[src/rtl/vram_arbiter.sv]
// Shares one 32Kx8 VRAM between fixed slot-0 video reads and queued CPU writes.
// Define VRAM_WR_COALESCE_EN to merge a write into the FIFO tail when addresses match.
module vram_arbiter #(
  parameter int FIFO_DEPTH = 4,
  parameter int LVL_W      = 3
) (
  input  logic             pixClock,
  input  logic             reset,
  input  logic [9:0]       hCount,
  input  logic [14:0]      vidAddr,
  input  logic             nVidOE,
  input  logic             wrValid,
  input  logic [14:0]      wrAddr,
  input  logic [7:0]       wrData,
  output logic             wrReady,
  output logic [14:0]      vramAddr,
  output logic [7:0]       vramDout,
  output logic             vramDoutEn,
  output logic             nvramOE,
  output logic             nvramWE,
  output logic [LVL_W-1:0] wrLevel,
  output logic             wrOverflow
);
  localparam int AW = $clog2(FIFO_DEPTH);

  typedef struct packed {
    logic [14:0] addr;
    logic [7:0]  data;
  } wr_ent_t;

  typedef enum logic [1:0] {IDLE, SETUP, STROBE, HOLD} state_t;

  state_t          state;
  wr_ent_t         fifo [FIFO_DEPTH];
  logic [AW-1:0]   rd_idx, wr_idx;
  logic [LVL_W-1:0] level;
  logic [14:0]     wr_addr_q;
  logic            empty, full, in_window, pop, tail_hit, push;
  logic            unused_hcount;

  assign unused_hcount = ^hCount[9:3];
  assign empty     = (level == '0);
  assign full      = (level == LVL_W'(FIFO_DEPTH));
  // Starting no later than slot 4 keeps HOLD inside slot 7, clear of the slot-0 read.
  assign in_window = (hCount[2:0] <= 3'd4);
  assign pop       = (state == IDLE) && !empty && in_window;

`ifdef VRAM_WR_COALESCE_EN
  logic [AW-1:0] tail_idx;
  assign tail_idx = wr_idx - 1'b1;
  // A tail that is also the head leaving this cycle cannot be merged into.
  assign tail_hit = !empty && (fifo[tail_idx].addr == wrAddr) &&
                    !(pop && level == LVL_W'(1));
`else
  assign tail_hit = 1'b0;
`endif

  assign wrReady  = !full || tail_hit;
  assign push     = wrValid && !full && !tail_hit;
  assign wrLevel  = level;
  assign vramAddr = (state == IDLE) ? vidAddr : wr_addr_q;
  assign nvramOE  = (state == IDLE) ? nVidOE : 1'b1;

  always_ff @(posedge pixClock) begin
    if (push) fifo[wr_idx] <= '{addr: wrAddr, data: wrData};
`ifdef VRAM_WR_COALESCE_EN
    if (wrValid && tail_hit) fifo[tail_idx].data <= wrData;
`endif
  end

  always_ff @(posedge pixClock or posedge reset) begin
    if (reset) begin
      rd_idx     <= '0;
      wr_idx     <= '0;
      level      <= '0;
      wrOverflow <= 1'b0;
    end else begin
      if (push) wr_idx <= wr_idx + 1'b1;
      if (pop)  rd_idx <= rd_idx + 1'b1;
      case ({push, pop})
        2'b10:   level <= level + 1'b1;
        2'b01:   level <= level - 1'b1;
        default: level <= level;
      endcase
      if (wrValid && !wrReady) wrOverflow <= 1'b1;
    end
  end

  always_ff @(posedge pixClock or posedge reset) begin
    if (reset) begin
      state      <= IDLE;
      wr_addr_q  <= '0;
      vramDout   <= '0;
      vramDoutEn <= 1'b0;
      nvramWE    <= 1'b1;
    end else begin
      case (state)
        IDLE: if (pop) begin
          state      <= SETUP;
          wr_addr_q  <= fifo[rd_idx].addr;
          vramDout   <= fifo[rd_idx].data;
          vramDoutEn <= 1'b1;
          nvramWE    <= 1'b1;
        end
        SETUP: begin
          state   <= STROBE;
          nvramWE <= 1'b0;
        end
        STROBE: begin
          state   <= HOLD;
          nvramWE <= 1'b1;
        end
        HOLD: begin
          state      <= IDLE;
          vramDoutEn <= 1'b0;
        end
        default: state <= IDLE;
      endcase
    end
  end
endmodule

[config.mk]
export PLATFORM = ihp-sg13g2
export DESIGN_NAME = vram_arbiter
export DESIGN_NICKNAME = d
export VERILOG_FILES = /design/src/rtl/vram_arbiter.sv
export SDC_FILE = /design/constraint.sdc
export NUM_CORES = 1
export LEC_CHECK = 0
export BUFFER_PORTS_ARGS = -buffer_cell sg13g2_buf_2
export CAP_MARGIN = 20
export CORE_AREA = 24 24 161 164
export CTS_CLUSTER_DIAMETER = 150
export CTS_CLUSTER_SIZE = 7
export DETAILED_ROUTE_END_ITERATION = 7
export DIE_AREA = 0 0 185 188
export PLACE_DENSITY = 0.89
export SYNTH_ARGS = -nofsm -noshare
export SYNTH_HDL_FRONTEND = slang
export SYNTH_SLANG_ARGS = --single-unit
[constraint.sdc]
create_clock -name pixClock -period 1.5 [get_ports pixClock]
set_clock_uncertainty 0.1 [all_clocks]
set_input_delay 0.075 -clock pixClock [delete_from_list [all_inputs] [get_ports pixClock]]
set_output_delay 0.075 -clock pixClock [all_outputs]
set_load 0.02 [all_outputs]
==> impl_summary.txt, run 1 <==
----------------------------------------------------
[Layout]
  Register Area ... ~6200 um^2
  Area of the multi-input gates ... 3790 um^2
  Area delta synth->final ... 25.6%
  Number of inserted diodes ... 0
  # fillers ... about 750
  Share of post-route cells with drive strength above 1 ... about 28%
  Post-layout util ... a little over two thirds
  Finished Cell Area ... about 13000 um^2
  Post-layout net count ... slightly below 700
  Filler-free cell count of the finished design ... about 620

[Die]
  Area of the die ... between 30000 and 40000 um^2
  N_taps ... 0
  Die Height ... around 190 um
  Cell Rows ... 36
  Core box area ... roughly 19000 um^2
  Number of top-level pins ... 83
  Die W ... roughly 190 um
  Starting Density ... a little under three fifths

[Timing]
  Post-route minimum period ... 1.44 ns
  Unrepaired setup endpoints after global routing ... yes
  Final max-slew violation count ... 0
  Number of endpoints with negative hold slack in the final report ... 0
  Fin crit share ... between 90% and 100%
  Worst Max-Slew Pin Slew ... 0.328 ns
  Min setup slack post-route ... between 0.06 and 0.07 ns
  Maximum achievable frequency ... a little under 700 MHz
  Headroom to the max-slew limit ... about 87%
  Pins over their fanout limit ... 1
  Count of endpoints failing setup in the final report ... 0

[Worst setup path]
  Slowest stage cell on the critical path ... dfrbpq_2
  Worst setup path category ... reg -> out
  Highest cell delay on the worst timing path ... roughly 0.22 ns
  Category of the worst setup path capture point ... output port
  Ordered list of cells on the worst path ... nor2_2 -> buf_4 -> mux2_1 -> buf_2
  Peak fanout along the critical path ... 8
  Cell family with the largest share of critical-path delay ... buffers and inverters
  CP Buf/Inv Count ... 2
  Critical Path RT ... between 1 and 1.5 ns
  Critical Path AT ... 1.26 ns
  Category of the worst setup path launch point ... flip-flop

[Placement]
  Number of I/O port buffers ... 75
  Placer congestion estimate ... roughly 0.55
  Place WS ... 0.120 ns
  Placed cell count ... around 540
  Placed instance area ... approximately 12000 um^2
  Detailed placer's ending HPWL ... 13.7 mm

[Drt]
  Post-detailed-route via-to-cell ratio ... roughly 5.7
  Detailed-router iteration count before antenna repair ... 4
  Post-detailed-route wirelength per cell ... slightly below 30 um
  Routed length on Metal2 ... 10.4 mm
  Violation count after the first detailed-route iteration ... 155
  Post-detailed-route DRC marker count ... 0
  Total Metal4 wirelength after detailed routing ... approximately 180 um
  Wire length after detailed routing ... approximately 19 mm
  Via count of the routed design ... about 3500
  Total length of routed Metal3 wires ... 7.95 mm
  Antenna-violating nets left ... 0

[Pwr]
  Part of the power in the clock network ... between 10% and 20%
  Comb pwr share ... 29.6%
  P_int ... between 10000 and 15000 uW
  Peak VDD IR ... about 18000 uV
  Pwr dens ... 1100 nW/um^2
  Fraction of power spent switching nets ... 22.3%
  Overall power consumption ... about 14000 uW
  Leakage power of the design ... about 0.46 uW
  P_sw ... about 3200 uW
  Portion of total power attributed to sequential cells ... 52.9%

[Logic synthesis]
  Netlist cell types ... 26
  Sequential share of the synthesized area ... 59.6%
  Post-synth design cell area ... approximately 10000 um^2
  Post-synthesis average cell area ... around 29 um^2
  Number of standard cells after synthesis ... between 300 and 400
  Ys Warns ... 1
  Synth Flop Type ... dfrbpq_1
  Flip-flop and latch count after synthesis ... around 130

[Global route]
  First-pass GRT wire length ... approximately 29 mm
  Antenna violations before repair ... 0
  Maximum number of pins on one net before global-route repair ... 17
  Total Routing Usage GR ... between 7 and 8%
  GR Overflow Total ... 0
  Vias in the first global route ... between 4000 and 5000

[Min path]
  Type of the worst min-delay path ... in -> reg

[Clock tree]
  Clock slew at reported path FFs ... approximately 0.04 ns
  CTS tree ... built
  CTS sink cnt ... roughly 130
  Number of buffers inserted during clock tree synthesis ... slightly below 50
  Root buf cell ... buf_4
  Insertion delay of the later-clocked pin in the worst-skew pair ... 0.42 ns
  H-tree depth ... 5
  Clock buffer depth ... 3

[Flow run]
  Number of max-capacitance violations reported ... 0

[Run status]
  Violated checks ... fanout limit
  Run status ... finished, violations left

----------------------------------------------------
-- cells in the final DEF (no fill, tap or decap), drive strengths merged, types with 3 or more instances in the layout --
master,count
buf,165
mux2,130
dfrbpq,127
tiehi,92
dlygate4sd3,28
mux4,23
inv,9
nand3,7
a21oi,6
nand2,6
o21ai,5
nand4,4
nor2,4
nand2b,3
xnor2,3
-- stage by stage --
step,hold WS [ns],TNS [ns]
after floorplan,0.104,0
after global placement,0.175,0
after detailed placement,0.175,0
after CTS,0.00344,-0.000543
after global routing,0.0566,-0.0731
final,0.0323,0
-- state kept, by name, summed over array words and instances, names as in the netlist, 2 cells and up --
signal     count
wrLevel        3
state          2
wr_addr_q     15
rd_idx         2
wr_idx         2
vramDout       8
fifo          92
-- area by class of cell --
cell class | count | share of cell area, %
multi-input combinational | 202 | 28.9
clock inverter | 1 | 0.0415
clock buffer | 49 | 6.53
sequential | 127 | 47.5
tie | 92 | 5.09
timing repair buffer | 144 | 11.6
inverter | 8 | 0.332
-- Yosys cell counts, drive strengths merged, types with 2 or more instances --
master / count / area [um^2]
inv: 8 / 43.5
dfrbpq: 127 / 6220
or3: 2 / 29.0
nand2b: 3 / 27.2
nand3: 7 / 63.5
nor2: 4 / 36.3
mux4: 23 / 876
xor2: 2 / 29.0
nand4: 4 / 43.5
a21oi: 6 / 54.4
xnor2: 3 / 43.5
a221oi: 2 / 29.0
a21o: 2 / 25.4
buf: 26 / 381
nand2: 6 / 47.2
nor2b: 2 / 18.1
o21ai: 5 / 45.4
mux2: 130 / 2400
-- kinds of logic after synthesis --
kind of cell           count (synthesis)  share of synthesized area, %
AO/OA/AOI/OAI                         15                          1.48
XOR/XNOR                               5                         0.695
buffers and inverters                 34                          4.07
flip-flops                           127                          59.6
multiplexers                         153                          31.4
other                                  1                        0.0695
AND/OR/NAND/NOR                       29                          2.69
-- routing by layer --
metal | GRT usage (%) | part of all wire [%] | up-vias
Metal5 | 0 | 0 | -
Metal4 | 0.0253 | 0.95 | 0
Metal3 | 11.5 | 43 | 37
Metal2 | 18.4 | 56 | 1622
Metal1 | - | - | 1888
-- final timing paths --
check                      slack (ns)  cells past startpoint                   endpoint                   start
setup reg to reg                 0.10                      6      fifo[2][16]$_DFFE_PP_  wrLevel[0]$_DFFE_PP0P_
hold reg to reg                  0.19                      2     wrOverflow$_DFFE_PP0P_  wrOverflow$_DFFE_PP0P_
max in group asynchronous        0.67                      4    vramDout[7]$_DFFE_PP0P_                   reset
min in group asynchronous        0.31                      3  wr_addr_q[11]$_DFFE_PP0P_                   reset
setup / recovery                 0.06                      4               vramAddr[10]    state[0]$_DFFE_PP0P_
hold / removal                   0.03                      5     vramDoutEn$_DFFE_PP0P_               hCount[0]
-- tightest hold or removal path, stage by stage --
cell and delay [ns]:
buf_2 0.06, o21ai_1 0.13, nor2b_1 0.11, a21oi_1 0.08, o21ai_1 0.06
-- timing repair --
| item | in CTS | in global routing |
|---|---|---|
| pin swaps | 1 | 1 |
| endpoints found under the hold margin | 100 | 0 |
| endpoints found under the setup margin | 11 | 15 |
| hold buffers | 28 | 0 |
| resized for setup | 4 | 6 |
| setup buffers | 2 | 0 |
-- power groups by stage --
stage,registers (uW),clock network [uW],logic (uW)
3_5_place_dp,7650,0,4140
2_1_floorplan,7430,0,3320
6_report,7600,2520,4260
5_1_grt,7740,2710,4570
4_1_cts,7610,2530,4250
3_3_place_gp,7550,0,4030
No activity file was read; power rests on OpenSTA's default activity.
==> inputs of run 2 (changes only) <==
--- a/config.mk
+++ b/config.mk
@@ -12,7 +12,7 @@
 export CTS_CLUSTER_SIZE = 7
 export DETAILED_ROUTE_END_ITERATION = 7
 export DIE_AREA = 0 0 185 188
-export PLACE_DENSITY = 0.89
+export PLACE_DENSITY = 0.88
 export SYNTH_ARGS = -nofsm -noshare
 export SYNTH_HDL_FRONTEND = slang
 export SYNTH_SLANG_ARGS = --single-unit
==> run 2 against run 1 <==
  * The run still ends with fanout limit unresolved
  * Sequential power hardly changed
  * Die area stayed put
  * Hold slack better by 0.021 ns
  * Critical path type unchanged
  * Utilization is 0.36 points higher
==> impl_summary.txt, run 2 (synthesis results as in run 1) <==
----------------------------------------------------
[Die]
  Cell Rows ... 36
  Die W ... roughly 190 um
  Area of the die ... between 30000 and 40000 um^2
  Core box area ... 18600 um^2
  N_taps ... 0
  Number of top-level pins ... 83
  Die Height ... around 190 um
  Starting Density ... between 50 and 60%

[Global route]
  GR Overflow Total ... 0
  Maximum number of pins on one net before global-route repair ... 17
  Global routing usage on Metal4 ... less than 1%
  Vias in the first global route ... between 4000 and 5000
  Antenna violations before repair ... 0
  GR peak layer ... Metal2
  Total Routing Usage GR ... 7.49%
  First-pass GRT wire length ... between 20 and 30 mm
  Metal2 track utilization from global routing ... 19.5%
  GRT Metal3 Usage ... roughly 11%

[Drt]
  Post-detailed-route DRC marker count ... 0
  Post-detailed-route via-to-cell ratio ... between 5 and 6
  Post-detailed-route wirelength per cell ... 30.0 um
  Routed length on Metal2 ... 10.4 mm
  Via count of the routed design ... 3700
  Violation count after the first detailed-route iteration ... 168
  Antenna-violating nets left ... 0
  Wire length after detailed routing ... about 19 mm
  Detailed-router iteration count before antenna repair ... 4
  Total length of routed Metal3 wires ... 7.80 mm
  Total Metal4 wirelength after detailed routing ... around 520 um

[Clock tree]
  H-tree depth ... 5
  CTS tree ... built
  Clock buffer depth ... 3
  Clock slew at reported path FFs ... 0.04 ns
  Number of buffers inserted during clock tree synthesis ... a little under 50
  Insertion delay of the later-clocked pin in the worst-skew pair ... 0.43 ns
  CTS sink cnt ... approximately 130
  Root buf cell ... buf_4

[Min path]
  Destination of the worst hold path ... wrLevel[1]$_DFFE_PP0P_
  Hold Crit Start ... hCount[0]
  Type of the worst min-delay path ... in -> reg
  Hold path cells ... 5

[Layout]
  Area delta synth->final ... 26.2%
  Number of inserted diodes ... 0
  Share of post-route cells with drive strength above 1 ... 27.4%
  Filler-free cell count of the finished design ... approximately 630
  # fillers ... just over 700
  Most common library cell in the layout ignoring fill and taps ... dfrbpq_1
  Register Area ... just over 6000 um^2
  Area of the multi-input gates ... roughly 3800 um^2
  Largest registers in the final layout ... fifo (92), wr_addr_q (15), vramDout (8)
  Max reg flops ... between 90 and 100
  Most frequent cells in the layout ... 127 x dfrbpq_1, 107 x mux2_1, 92 x tiehi
  Biggest register ... fifo
  Post-layout net count ... around 680
  Post-layout util ... between 70% and 80%

[Worst setup path]
  Critical Path AT ... roughly 1.2 ns
  Critical Path RT ... about 1.3 ns
  Highest cell delay on the worst timing path ... 0.24 ns
  Worst setup path category ... reg -> out
  Register-to-Register Path Depth ... 6
  Peak fanout along the critical path ... 7
  Slowest stage cell on the critical path ... dfrbpq_1
  Worst setup slack for register-to-register paths ... 0.11 ns
  Ordered list of cells on the worst path ... nor2_2 -> buf_8 -> buf_1 -> mux2_1 -> buf_2
  R2R Path Start ... wrLevel[0]$_DFFE_PP0P_
  Category of the worst setup path launch point ... flip-flop
  Critical register-to-register path endpoint ... fifo[1][3]$_DFFE_PP_
  Category of the worst setup path capture point ... output port

[Flow run]
  Number of max-capacitance violations reported ... 0

[Placement]
  Placed cell count ... between 500 and 600
  Number of I/O port buffers ... 75
  Detailed placer's ending HPWL ... roughly 13 mm
  Placer congestion estimate ... ~0.53

[Timing]
  Number of endpoints with negative hold slack in the final report ... 0
  Final max-slew violation count ... 0
  Fin crit share ... 94.6%
  Count of endpoints failing setup in the final report ... 0
  Sum Neg Setup Slack ... 0 ns
  Post-route minimum period ... 1.42 ns
  Pins over their fanout limit ... 1
  Maximum achievable frequency ... around 700 MHz
  Worst Max-Slew Pin Slew ... between 0.3 and 0.4 ns
  Worst hold margin ... between 0.05 and 0.06 ns
  Unrepaired setup endpoints after global routing ... no
  Headroom to the max-slew limit ... 86.3%

[Run status]
  Violated checks ... fanout limit
  Run status ... finished, violations left

[Pwr]
  Pwr dens ... between 1000 and 1500 nW/um^2
  Leakage power of the design ... 0.459 uW
  Peak VDD IR ... approximately 12000 uV

----------------------------------------------------
## run 2: cell type report
cell class | instances | share of cell area [%]
multi-input combinational | 202 | 28.8
timing repair buffer | 146 | 12.1
clock buffer | 49 | 6.50
inverter | 8 | 0.330
tie | 92 | 5.07
clock inverter | 1 | 0.0413
sequential | 127 | 47.2
## run 2: how the worst max path moves through the flow
| stage | start | end | slack, ns |
|---|---|---|---|
| 5_1_grt | state[0]$_DFFE_PP0P_ | vramAddr[14] | 0.0004 |
| 3_3_place_gp | wrLevel[0]$_DFFE_PP0P_ | fifo[0][21]$_DFFE_PP_ | 0.15 |
| 4_1_cts | state[0]$_DFFE_PP0P_ | vramAddr[3] | -0.008 |
| 3_5_place_dp | wrLevel[0]$_DFFE_PP0P_ | fifo[1][3]$_DFFE_PP_ | 0.12 |
| 6_report | state[0]$_DFFE_PP0P_ | vramAddr[11] | 0.08 |
| 2_1_floorplan | wrLevel[1]$_DFFE_PP0P_ | fifo[0][10]$_DFFE_PP_ | 0.23 |
## run 2: power by group
| group | switching [uW] | internal, uW | total [uW] |
|---|---|---|---|
| Combinational | 1610 | 2710 | 4320 |
| Clock | 973 | 1580 | 2560 |
| Sequential | 698 | 6930 | 7620 |
| Total | 3280 | 11200 | 14500 |
## run 2: what timing repair did
| action | in CTS | in global routing |
|---|---|---|
| hold endpoints to repair | 104 | 0 |
| gates resized for setup | 3 | 4 |
| pin swaps | 1 | 1 |
| setup buffers | 1 | 2 |
| hold buffers | 27 | 0 |
| setup endpoints to repair | 12 | 27 |
## run 2: routing by layer
metal	share of wire [%]	vias to the layer above
Metal3	42	92
Metal2	56	1713
Metal1	-	1895
Metal5	0	-
Metal4	2.8	0
## run 2: metrics by stage
stage	power, uW	setup slack, ns	cell area, um^2
6_report	14500	0.0810	13200
4_1_cts	14400	-0.00781	13100
3_5_place_dp	11800	0.123	11800
2_1_floorplan	10800	0.229	11100
5_1_grt	15200	0.000357	13200
3_3_place_gp	11600	0.145	11800
## run 2: critical path: cells and delay by family (launching register included)
family	cells	cell delay [ns]
muxes	1	0.18
buffers and inverters	3	0.31
DFF	1	0.24
and+or+nand+nor	1	0.09
==> inputs of run 3 (changes only) <==
--- a/config.mk
+++ b/config.mk
@@ -5,13 +5,14 @@
 export SDC_FILE = /design/constraint.sdc
 export NUM_CORES = 1
 export LEC_CHECK = 0
+export ABC_AREA = 1
 export BUFFER_PORTS_ARGS = -buffer_cell sg13g2_buf_2
 export CAP_MARGIN = 20
-export CORE_AREA = 24 24 161 164
+export CORE_AREA = 24 24 162 165
 export CTS_CLUSTER_DIAMETER = 150
 export CTS_CLUSTER_SIZE = 7
 export DETAILED_ROUTE_END_ITERATION = 7
-export DIE_AREA = 0 0 185 188
+export DIE_AREA = 0 0 186 189
 export PLACE_DENSITY = 0.88
 export SYNTH_ARGS = -nofsm -noshare
 export SYNTH_HDL_FRONTEND = slang
==> run 3 against run 2 <==
  * Largest cell class unchanged
  * The flow still finishes with violations (fanout limit)
  * Combinational power shrank 7.4%
  * Die area grew 1.1%
  * Total power shrank 4.3%
  * Area after synthesis grew 2.4%
  * Sequential power shrank 3.8%
  * First-iteration DRC count grew 120%
  * Clock power is essentially flat
  * Sequential share of layout area shrank 0.77 points
  * Cell count grew 41%
  * Register-to-register slack lost 0.03 ns
==> impl_summary.txt, run 3 <==
----------------------------------------------------
[Die]
  Number of top-level pins ... just over 80
  Core box area ... around 19000 um^2
  Cell Rows ... 36
  Starting Density ... between 50% and 60%
  Die Height ... approximately 190 um
  Area of the die ... ~35000 um^2
  N_taps ... 0
  Die W ... 186 um

[Global route]
  Vias in the first global route ... roughly 5100
  Antenna violations before repair ... 0
  GR Overflow Total ... 0
  Total Routing Usage GR ... slightly above 8%
  Maximum number of pins on one net before global-route repair ... 17
  First-pass GRT wire length ... 32.9 mm

[Pwr]
  Leakage power of the design ... between 0.4 and 0.5 uW
  Pwr dens ... ~1000 nW/um^2
  Peak VDD IR ... 14500 uV
  Overall power consumption ... 13900 uW

[Logic synthesis]
  Synth Flop Type ... dfrbpq_1
  Netlist cell types ... 22
  Area fraction of the dominant cell type after synthesis ... slightly below 60%
  Fraction of synthesized area in multiplexers ... under 10%
  Post-synthesis average cell area ... between 15 and 20 um^2
  Ranking of synthesized cells by instance count ... 165 x o21ai_1, 127 x dfrbpq_1, 106 x nand2_1, 56 x inv_1, 37 x mux2_1
  Dominant combinational cell family by area after synthesis ... compound AO/OA/AOI/OAI gates
  Fraction of the mapped netlist area in compound gates ... between 10% and 20%
  Ys Warns ... 1
  Post-synthesis xor/xnor area fraction ... less than 1%
  Most area-hungry cell type in the Yosys netlist ... dfrbpq_1
  Post-synth design cell area ... around 11000 um^2
  Sequential share of the synthesized area ... between 50% and 60%
  Cell with the most instances after synthesis ... o21ai_1
  Number of standard cells after synthesis ... 605
  Post-synthesis share of cell area spent on and, or, nand and nor gates ... between 10% and 20%
  Flip-flop and latch count after synthesis ... approximately 130
  Leading post-synthesis cells by cell area ... dfrbpq_1 58%, o21ai_1 14%, nand2_1 7.2%

[Drt]
  Violation count after the first detailed-route iteration ... roughly 360
  Post-detailed-route DRC marker count ... 0
  Post-detailed-route wirelength per cell ... around 23 um
  Post-detailed-route via-to-cell ratio ... approximately 5.7
  Detailed-router iteration count before antenna repair ... 4
  Via count of the routed design ... 4981
  Wire length after detailed routing ... 20.6 mm
  Antenna-violating nets left ... 0

[Worst setup path]
  Worst setup slack for register-to-register paths ... 0.08 ns
  Worst setup path category ... reg -> reg
  Critical Path RT ... around 1.7 ns
  Critical register-to-register path endpoint ... fifo[3][21]$_DFFE_PP_
  Slowest stage cell on the critical path ... dfrbpq_1
  Critical Path AT ... 1.60 ns
  R2R Path Start ... wrLevel[0]$_DFFE_PP0P_
  Most common cell type on the critical path ... nand2_2
  Highest cell delay on the worst timing path ... 0.22 ns
  Category of the worst setup path launch point ... flip-flop
  Category of the worst setup path capture point ... flip-flop
  Peak fanout along the critical path ... 8
  Register-to-Register Path Depth ... 9
  Ordered list of cells on the worst path ... nor2_2 -> nand2_2 -> nand2_2 -> inv_4 -> nand3_1 -> buf_2 -> buf_1 -> nand2_1 -> o21ai_1

[Layout]
  Number of inserted diodes ... 0
  Biggest register ... fifo
  Max reg flops ... just over 90
  # fillers ... 774
  Most frequent cells in the layout ... 165 x o21ai_1, 127 x dfrbpq_1, 106 x nand2_1
  Post-layout net count ... 933
  Largest registers in the final layout ... fifo (92), wr_addr_q (15), vramDout (8)
  Most common library cell in the layout ignoring fill and taps ... o21ai_1
  Area delta synth->final ... 25.3%
  Share of post-route cells with drive strength above 1 ... about 17%

[Timing]
  Final max-slew violation count ... 0
  Count of endpoints failing setup in the final report ... 0
  Fin crit share ... between 90% and 100%
  Pins over their fanout limit ... 1
  Post-route minimum period ... between 1 and 1.5 ns
  Maximum achievable frequency ... about 710 MHz
  Number of endpoints with negative hold slack in the final report ... 0
  Worst Max-Slew Pin Slew ... about 0.24 ns
  Unrepaired setup endpoints after global routing ... no
  Headroom to the max-slew limit ... between 90 and 100%
  Sum Neg Setup Slack ... 0 ns

[Run status]
  Run status ... finished, violations left
  Violated checks ... fanout limit

[Clock tree]
  Root buf cell ... buf_4
  CTS sink cnt ... 127
  Clock slew at reported path FFs ... 0.04 ns
  Number of buffers inserted during clock tree synthesis ... 49
  Clock buffer depth ... 3
  CTS tree ... built
  H-tree depth ... 5
  Insertion delay of the later-clocked pin in the worst-skew pair ... 0.42 ns

[Min path]
  Hold path cells ... 5
  Destination of the worst hold path ... vramDout[2]$_DFFE_PP0P_
  Type of the worst min-delay path ... in -> reg
  Hold Crit Start ... hCount[0]

[Placement]
  Detailed placer's ending HPWL ... 14.9 mm
  Number of I/O port buffers ... 75
  Placer congestion estimate ... between 0.5 and 0.6

[Flow run]
  Number of max-capacitance violations reported ... 0

----------------------------------------------------
run 3: changes by cell type after synthesis, sizes merged, moves of 18 or more:
cell / change
mux4: -23
o21ai: +160
nand2: +102
a21oi: +18
mux2: -93
inv: +50
nor2: +23
run 3: critical path, delay by kind of cell, from the launching register on:
kind / cells / cell delay (ns)
AO/OA/AOI/OAI: 1 / 0.06
buffers and inverters: 3 / 0.40
flip-flops: 1 / 0.22
AND/OR/NAND/NOR: 5 / 0.49
run 3: kinds of logic (layout without fill, tap and decap cells):
kind of cell    count (synthesis)  in the layout
compound gates                190            190
xor+xnor                        5              5
buf+inv                        97            281
flops                         127            127
mux                            37             37
other cells                     1             92
simple gates                  148            148
run 3: area by class of cell:
cell class,count,area (um^2),share of cell area [%]
Clock buffer,49,856,6.39
Clock inverter,1,5.44,0.0406
Inverter,58,323,2.41
Multi-Input combinational cell,380,3590,26.8
Sequential cell,127,6220,46.4
Tie cell,92,668,4.98
Timing Repair Buffer,173,1730,12.9
run 3: worst max-delay path by stage:
stage / from / end / cells after the start
after floorplan: wrLevel[0]$_DFFE_PP0P_ / fifo[1][10]$_DFFE_PP_ / 8
after global placement: state[0]$_DFFE_PP0P_ / wr_addr_q[2]$_DFFE_PP0P_ / 5
after detailed placement: wrLevel[0]$_DFFE_PP0P_ / vramDout[3]$_DFFE_PP0P_ / 6
after CTS: state[0]$_DFFE_PP0P_ / vramAddr[0] / 5
after global routing: wrLevel[0]$_DFFE_PP0P_ / fifo[2][21]$_DFFE_PP_ / 9
final: wrLevel[0]$_DFFE_PP0P_ / fifo[3][21]$_DFFE_PP_ / 9
run 3: report_power, final:
| group | switching, uW | internal [uW] |
|---|---|---|
| sequential | 575 | 6750 |
| combinational | 2320 | 1690 |
| clock | 969 | 1580 |
| total | 3860 | 10000 |
run 3: metrics by stage:
stage	cells	hold slack [ns]	worst slack, ns	util [%]	instance area, um^2
floorplan	696	0.0879	0.328	-	11400
global placement	802	0.170	0.176	64.3	12100
detailed placement	802	0.180	0.124	64.3	12100
CTS	880	0.0402	0.0164	71.4	13400
global route	880	0.0273	0.00126	71.5	13400
finish	880	0.0124	0.0838	71.5	13400
run 3: layer usage:
layer	wire length, um	share of wire [%]	track usage [%]
Metal3	8820	43	12.3
Metal4	729	3.5	0.113
Metal5	80	0.39	0
Metal2	11000	53	20.7
run 3: timing repair:
item	4_1_cts	5_1_grt
hold endpoints to repair	104	0
setup buffers	1	0
hold buffers	27	0
gates resized for setup	3	4
pin swaps	1	1
setup endpoints to repair	13	28
